## config.mk

```make
export PLATFORM = ihp-sg13g2
export DESIGN_NAME = sseg_scan_controller
export DESIGN_NICKNAME = d
export VERILOG_FILES = /design/src/rtl/sseg_scan_controller_pkg.sv /design/src/rtl/sseg_scan_controller_decoder.sv /design/src/rtl/sseg_scan_controller.sv
export SDC_FILE = /design/constraint.sdc
export NUM_CORES = 1
export LEC_CHECK = 0
export ABC_CLOCK_PERIOD_IN_PS = 2000
export BUFFER_PORTS_ARGS = -buffer_cell sg13g2_buf_2
export CAP_MARGIN = 20
export CORE_ASPECT_RATIO = 0.7
export CORE_MARGIN = 20
export CORE_UTILIZATION = 55
export CTS_BUF_LIST = sg13g2_buf_4
export CTS_CLUSTER_DIAMETER = 60
export DETAILED_ROUTE_END_ITERATION = 8
export GPL_TIMING_DRIVEN = 0
export PLACE_DENSITY = 0.77
export SLEW_MARGIN = 20
export SYNTH_ARGS = -nofsm -noshare
export SYNTH_HDL_FRONTEND = slang
export SYNTH_SLANG_ARGS = --single-unit
```

## constraint.sdc

```tcl
create_clock -name clk -period 2 [get_ports clk]
set_input_delay 0.3 -clock clk [delete_from_list [all_inputs] [get_ports clk]]
set_output_delay 0.3 -clock clk [all_outputs]
set_load 0.05 [all_outputs]
```

## src/rtl/sseg_scan_controller_pkg.sv

```systemverilog
// Shared constants for the seven-segment scan controller.
//   SEG_A..SEG_DP : bit positions inside the 8-bit cathode word {dp,g,f,e,d,c,b,a}
//   CATHODE_OFF   : all segments dark (cathodes are active-high)
//   ANODE_OFF     : all digits deselected (anodes are active-low); slice to NUM_DIGITS
//   scan_state_t  : scan FSM state encoding
package sseg_pkg;

  localparam int SEG_A  = 0;
  localparam int SEG_B  = 1;
  localparam int SEG_C  = 2;
  localparam int SEG_D  = 3;
  localparam int SEG_E  = 4;
  localparam int SEG_F  = 5;
  localparam int SEG_G  = 6;
  localparam int SEG_DP = 7;

  localparam logic [7:0] CATHODE_OFF = 8'h00;
  localparam logic [7:0] ANODE_OFF   = 8'hFF;

  typedef enum logic {
    ST_DARK = 1'b0,
    ST_SCAN = 1'b1
  } scan_state_t;

endpackage

```

## src/rtl/sseg_scan_controller_decoder.sv

```systemverilog
// SSEG_Decoder: hex nibble to active-high segment pattern.
// Ports:
//   num     in  4  hex digit 0..F
//   cathode out 8  {dp,g,f,e,d,c,b,a}; dp is always 0 here, the caller merges it
module SSEG_Decoder
  import sseg_pkg::*;
(
  input  logic [3:0] num,
  output logic [7:0] cathode
);

  always_comb begin
    cathode = CATHODE_OFF;
    case (num)
      4'h0:    cathode[SEG_G:SEG_A] = 7'h3F;
      4'h1:    cathode[SEG_G:SEG_A] = 7'h06;
      4'h2:    cathode[SEG_G:SEG_A] = 7'h5B;
      4'h3:    cathode[SEG_G:SEG_A] = 7'h4F;
      4'h4:    cathode[SEG_G:SEG_A] = 7'h66;
      4'h5:    cathode[SEG_G:SEG_A] = 7'h6D;
      4'h6:    cathode[SEG_G:SEG_A] = 7'h7D;
      4'h7:    cathode[SEG_G:SEG_A] = 7'h07;
      4'h8:    cathode[SEG_G:SEG_A] = 7'h7F;
      4'h9:    cathode[SEG_G:SEG_A] = 7'h6F;
      4'hA:    cathode[SEG_G:SEG_A] = 7'h77;
      4'hB:    cathode[SEG_G:SEG_A] = 7'h7C;
      4'hC:    cathode[SEG_G:SEG_A] = 7'h39;
      4'hD:    cathode[SEG_G:SEG_A] = 7'h5E;
      4'hE:    cathode[SEG_G:SEG_A] = 7'h79;
      default: cathode[SEG_G:SEG_A] = 7'h71;
    endcase
  end

endmodule

```

## src/rtl/sseg_scan_controller.sv

```systemverilog
// Time-multiplexed driver for NUM_DIGITS common-anode seven-segment digits.
// A pending register captures value/dp_mask on load; the display shadow only
// takes the pending word at a frame end, so a frame is never drawn with mixed data.
// Each digit slot starts with BLANK_CYCLES of all-anodes-off to stop ghosting.
// Optional feature: define SSEG_LEADING_ZERO_BLANK_EN to blank leading-zero digits
// (digit 0 and digits with dp set are always shown).
// Ports:
//   clk        in   rising-edge clock
//   reset      in   asynchronous, active-high
//   enable     in   1 = scan, 0 = dark with scan position held at digit 0
//   value      in   packed nibbles, nibble i -> digit i (digit 0 rightmost)
//   dp_mask    in   decimal point per digit
//   load       in   strobe capturing value/dp_mask into the pending register
//   anode      out  active-low digit select, at most one bit low
//   cathode    out  {dp,g,f,e,d,c,b,a}, active-high
//   frame_done out  high during the last cycle of the last digit slot
//
// state   | meaning
// ST_DARK | display off, slot counter and digit index held at 0
// ST_SCAN | counting slots and cycling through the digits
module sseg_scan_controller
  import sseg_pkg::*;
#(
  parameter int NUM_DIGITS   = 4,
  parameter int REFRESH_DIV  = 100000,
  parameter int BLANK_CYCLES = 16
) (
  input  logic                    clk,
  input  logic                    reset,
  input  logic                    enable,
  input  logic [4*NUM_DIGITS-1:0] value,
  input  logic [NUM_DIGITS-1:0]   dp_mask,
  input  logic                    load,
  output logic [NUM_DIGITS-1:0]   anode,
  output logic [7:0]              cathode,
  output logic                    frame_done
);

  localparam int CW = $clog2(REFRESH_DIV);
  localparam int IW = $clog2(NUM_DIGITS);
  localparam logic [CW-1:0]         CNT_LAST  = CW'(REFRESH_DIV - 1);
  localparam logic [CW-1:0]         CNT_BLANK = CW'(BLANK_CYCLES);
  localparam logic [IW-1:0]         IDX_LAST  = IW'(NUM_DIGITS - 1);
  localparam logic [NUM_DIGITS-1:0] ANODES_OFF = ANODE_OFF[NUM_DIGITS-1:0];

  scan_state_t             state, state_nxt;
  logic [CW-1:0]           cnt, cnt_nxt;
  logic [IW-1:0]           idx, idx_nxt;
  logic [NUM_DIGITS-1:0]   anode_nxt;
  logic [7:0]              cathode_nxt;

  logic [4*NUM_DIGITS-1:0] pend_val, shad_val;
  logic [NUM_DIGITS-1:0]   pend_dp, shad_dp;
  logic                    pend_valid;

  logic [NUM_DIGITS-1:0]   digit_lit;
  logic [NUM_DIGITS-1:0]   digit_sel;
  logic [3:0]              sel_nib;
  logic                    sel_dp;
  logic                    sel_lit;
  logic [7:0]              dec_cathode;

`ifdef SSEG_LEADING_ZERO_BLANK_EN
  logic any_above;

  // Scan from the top digit down; once a non-zero nibble is seen, everything
  // from there to digit 0 is significant.
  always_comb begin
    any_above = 1'b0;
    digit_lit = '0;
    for (int i = NUM_DIGITS - 1; i >= 0; i--) begin
      any_above    = any_above | (|shad_val[4*i +: 4]);
      digit_lit[i] = (i == 0) || shad_dp[i] || any_above;
    end
  end
`else
  assign digit_lit = '1;
`endif

  always_comb begin
    sel_nib   = 4'h0;
    sel_dp    = 1'b0;
    sel_lit   = 1'b0;
    digit_sel = ANODES_OFF;
    for (int i = 0; i < NUM_DIGITS; i++) begin
      if (idx == IW'(i)) begin
        sel_nib      = shad_val[4*i +: 4];
        sel_dp       = shad_dp[i];
        sel_lit      = digit_lit[i];
        digit_sel[i] = 1'b0;
      end
    end
  end

  SSEG_Decoder u_decoder (
    .num     (sel_nib),
    .cathode (dec_cathode)
  );

  always_ff @(posedge clk or posedge reset) begin
    if (reset) begin
      state   <= ST_DARK;
      cnt     <= '0;
      idx     <= '0;
      anode   <= ANODES_OFF;
      cathode <= CATHODE_OFF;
    end else begin
      state   <= state_nxt;
      cnt     <= cnt_nxt;
      idx     <= idx_nxt;
      anode   <= anode_nxt;
      cathode <= cathode_nxt;
    end
  end

  // Outputs are registered from the current position, so dropping enable
  // darkens the display on the very next edge.
  always_comb begin
    state_nxt   = enable ? ST_SCAN : ST_DARK;
    cnt_nxt     = '0;
    idx_nxt     = '0;
    anode_nxt   = ANODES_OFF;
    cathode_nxt = CATHODE_OFF;
    frame_done  = 1'b0;
    case (state)
      ST_SCAN: begin
        frame_done = (cnt == CNT_LAST) && (idx == IDX_LAST);
        if (enable) begin
          if (cnt == CNT_LAST) begin
            idx_nxt = (idx == IDX_LAST) ? '0 : idx + 1'b1;
          end else begin
            cnt_nxt = cnt + 1'b1;
            idx_nxt = idx;
          end
          if ((cnt >= CNT_BLANK) && sel_lit) begin
            anode_nxt           = digit_sel;
            cathode_nxt         = dec_cathode;
            cathode_nxt[SEG_DP] = sel_dp;
          end
        end
      end
      default: ;
    endcase
  end

  // A load coinciding with the frame end bypasses pending and lands in shadow.
  always_ff @(posedge clk or posedge reset) begin
    if (reset) begin
      pend_val   <= '0;
      pend_dp    <= '0;
      pend_valid <= 1'b0;
      shad_val   <= '0;
      shad_dp    <= '0;
    end else if (frame_done) begin
      pend_valid <= 1'b0;
      if (load) begin
        shad_val <= value;
        shad_dp  <= dp_mask;
      end else if (pend_valid) begin
        shad_val <= pend_val;
        shad_dp  <= pend_dp;
      end
    end else if (load) begin
      pend_val   <= value;
      pend_dp    <= dp_mask;
      pend_valid <= 1'b1;
    end
  end

endmodule
```

# After elaboration in Yosys (flattened, before gate mapping)
# Memory sizes are Yosys's and may differ from the RTL's.
# Cells that the tools add are included.
# totals
regBits	73
rom_bits	112
input_bits	24
out_inout_bits	13
word_cells	64
n_memories	1
# mem_list
memory	depth	word_bits	read_ports	rd_clocked_by_memory_dff	write_ports	line	source
(no name shown)	16	7	1	0	0	sseg_scan_controller_decoder.sv:14	case (num)
# classes
n_addsub	2
magnitude_cmp	1
eq_ne	5
n_mux	37
n_bitwise	1
n_reduce_logical	7
# op_table
operator	n
two-way mux 17 bit	3
two-way mux 4 bit	9
two-way mux 16 bit	2
two-way mux 8 bit	3
adder 17 x 1 -> 17 bit, second input constant	1
== test 17 bit, second input constant	1
>= comparator 17 x 5 -> 1 bit, second input constant	1
two-way mux 1 bit	16
two-way mux 2 bit	4
== test 2 bit, second input constant	2
AND reduction 2 bit	2
nonzero test 2 bit	2
!= test 3 x 2 -> 1 bit, second input constant	1
adder 2 x 1 -> 2 bit, second input constant	1
== test 2 x 1 -> 1 bit, second input constant	1
logical AND 1 bit	2
zero test 2 bit	1
NOT 1 bit	1

# Longest topological paths before layout
# logic_depth
word_depth	9
mapped_depth	8
mapped_depth_nobuf	5

# By module
# A second synthesis with hierarchy kept.
# hier_totals
cells_unflattened	352
area_unflattened_um2	6591.2
# by_module_without_submodules
module	instances	cells_per_inst	area_per_inst_um2	seq_area_each_um2
sseg_scan_controller	1	313	6173.9	3576.2
SSEG_Decoder	1	39	417.3	0.0

# Worst setup path before layout
# OpenSTA, ideal clock, no wires.
# synth_path
path_type	register to output
startpoint	register cnt[1]
endpoint	output port frame_done
arrival_ps	1119
required_ps	1700
setup_slack_ps	581
stages_incl_launch_ff	5
path_buffers	1
path_cell_list	dfrbpq_1 -> and4_1 -> nand4_1 -> nor3_2 -> buf_1
# synth_via
elab_chain_cells	3
# synth_lines
item	line	source
from (decl)	sseg_scan_controller.sv:47	logic [CW-1:0] cnt, cnt_nxt;
from (signal assigned)	sseg_scan_controller.sv:109	cnt <= cnt_nxt;
== test 17 bit	sseg_scan_controller.sv:127	frame_done = (cnt == CNT_LAST) && (idx == IDX_LAST);
logical AND 1 bit	sseg_scan_controller.sv:127	
two-way mux 1 bit	sseg_scan_controller.sv:125	case (state)
to (decl)	sseg_scan_controller.sv:36	output logic frame_done
# Every way passes these cells.

# Worst setup path in the final report
# layout_path
startpoint	register idx[1]
endpoint	output port frame_done
# layout_via
elab_chain_cells	3
# layout_lines
item	line	source
from (decl)	sseg_scan_controller.sv:48	logic [IW-1:0] idx, idx_nxt;
from (signal assigned)	sseg_scan_controller.sv:110	idx <= idx_nxt;
== test 2 bit	sseg_scan_controller.sv:127	
logical AND 1 bit	sseg_scan_controller.sv:127	
two-way mux 1 bit	sseg_scan_controller.sv:125	
# Every way passes these cells.

==> results.toml <==
[worst_setup_path]
worstPathMaxFanout = 8
worstPathArrival_ps = 1560
crit_path_end_kind = "output port"
critical_path_required_ps = 1700
start_kind = "register"
crit_type = "reg2out"

[logic_synthesis]
yosysUniqueCellTypes = 31
yosysMostFrequentCell = "dfrbpq_1"
synth_area_leader_cell = "dfrbpq_1"
synth_area_leaders = "dfrbpq_1 57%, mux2_1 6.1%, o21ai_1 3.6%"
ys_seq_area_share_pct = 57.0
synth_warnings = 1
ys_ff_latch = 73
synthTopCellsByCount = "73 x dfrbpq_1, 32 x inv_1, 31 x nor2_1, 25 x o21ai_1, 21 x mux2_1"
syn_inst = 327
synthFlopType = "dfrbpq_1"
synth_area_per_cell_um2 = 19.2
syn_area_mm2 = 0.00628
synth_nets = 351
synth_top_area_share_pct = 57.0

[die]
io_pins = 37
core_mm2 = 0.0106
die_y_um = 129
start_util_pct = 59.3
taps = 0
die_x_um = 168
dieArea_mm2 = 0.0217
row_count = 22

[sta]
timing.final.crit_share_pct = 93.0
worst_pin_slew_ps = 369
drv_fanout = 1
setup_viol = 0
rsz0062_at_grt = "no"
skew_ps = 6.29
finalCriticalPeriod_ps = 1860
final-hold-violation-count = 0
slew_headroom_pct = 85.3
maxSlewViolCount = 0
max_freq_mhz = 537

[clocking]
insertion_delay_ps = 290
clock-sinks = 73
path_clk_slew_ps = 40
cts_hold_buf = 0
cts_tree = "done"
clockBufferDepth = 2
htreeDepth = 4
root_buffer = "buf_4"
cts_buffers = 17

[global_route]
grt_pass1_wl_um = 17900
grt_pass1_vias = 2826
overflow = 0
grt_max_degree = 17
antenna_found_initial = 0
grt_use_total_pct = 7.49

[finish]
stdcell_count = 418
antenna_cells = 0
drive_above_1_share_pct = 14.6
syn2layout_area_growth_pct = 13.4
fill_cells = 516
fin_nets = 437

[detailed_routing]
drtIter0Drc = 88
wl_metal2_um = 5640
route.metal4.wl_um = 129
drt_pass1_iterations = 4
via_per_inst = 6.26
dr_total_vias = 2616
ant_nets = 0
wl_metal3_um = 5500
totalWireLength_um = 11300
drc = 0
wl_per_cell_um = 27.0

[power_and_ir_drop]
pwr-share-comb_pct = 4.5
intPower_mw = 2.32
total_power_mw = 2.73
leakagePower_nw = 253
pwr-share-seq_pct = 71.8
p_sw_mw = 0.408
power.density_mw_per_mm2 = 384
clockPowerShare_pct = 23.7
ir_drop_uv = 3620
p_sw_share_pct = 14.9

[status]
violations = "fanout limit"
status = "complete, but fails checks"

[job]
max_cap_viol_count = 0

[min_path]
hp-class = "in2reg"

[place]
placed_cells = 392
portBuffers = 36
gp_congestion = 0.488
dp_hpwl_um = 8620
-- placed cells by master (no fill, tap or decap), types with 9 or more instances in the layout --
cell type and instances:
xor2_1 11, buf_1 41, buf_2 39, xnor2_1 9
nor3_1 13, a22oi_1 17, nand2b_1 10, buf_4 18
mux2_1 21, inv_1 39, o21ai_1 25, dfrbpq_1 73
nand2_1 14, nor2_1 31
-- kinds of logic after synthesis --
group / share of synthesized area, %
compound gates: 8.43
flops: 57.0
simple gates: 15.6
xor+xnor: 4.63
buf+inv: 5.29
mux: 9.11
-- power groups by stage --
stage	registers (mW)	clock network (mW)	logic, mW
2_1_floorplan	1.98	0	0.0759
3_3_place_gp	1.99	0	0.108
3_5_place_dp	1.98	0	0.122
4_1_cts	1.96	0.662	0.123
5_1_grt	1.96	0.710	0.133
6_report	1.96	0.649	0.123
-- metal layers --
metal | part of all wire, % | track usage, % | vias up
Metal1 | - | - | 1372
Metal2 | 50 | 18.0 | 1209
Metal3 | 49 | 12.7 | 35
Metal4 | 1.1 | 0 | 0
Metal5 | 0 | 0 | -
-- final timing paths --
kind	cells after the start	slack (ps)	from	to
setup / recovery	6	140	idx[1]	frame_done
hold reg to reg	2	310	shad_val[10]	shad_val[10]
max in group asynchronous	6	850	reset	shad_dp[0]
setup reg to reg	8	240	idx[1]	pend_val[1]
min in group asynchronous	4	510	reset	cathode[3]
hold / removal	1	120	enable	state
-- stage by stage --
stage                     utilization, %  setup TNS (ps)  cell area, um2  setup WS [ps]  hold slack [ps]
final                               67.3               0            7120            139              115
after global routing                67.3               0            7120           5.47             81.9
after CTS                           67.3               0            7110           45.4              100
after detailed placement            64.4               0            6810           88.0              291
after global placement              62.4          -19250            6600           -279              285
after floorplan                        -               0            6280            221              274
-- sequential cells by signal, summed over array words and instances, names as in the netlist, 2 cells and up --
register / flops
anode: 4
cathode: 8
cnt: 17
idx: 2
pend_dp: 4
pend_val: 16
shad_dp: 4
shad_val: 16
-- cell type report --
| type | count | area [um2] | area share (%) |
|---|---|---|---|
| sequential | 73 | 3580 | 50.3 |
| multi-input combinational | 206 | 2370 | 33.3 |
| timing repair buffer | 67 | 555 | 7.80 |
| clock buffer | 17 | 247 | 3.47 |
| inverter | 32 | 174 | 2.45 |
| buffer | 16 | 158 | 2.22 |
| clock inverter | 7 | 38.1 | 0.535 |
-- repair_timing --
action | in CTS | in global routing
setup buffers | 2 | 0
setup endpoints to repair | 1 | 1
gates resized for setup | 0 | 1
pin swaps | 1 | 0
-- critical path: stages, from the launching register on --
cell and delay (ps):
dfrbpq_1 170, buf_1 80, buf_1 230, nand3_1 220, nor3_2 220, buf_1 180
buf_2 180
Note: power is estimated with default switching activity, not from simulation.
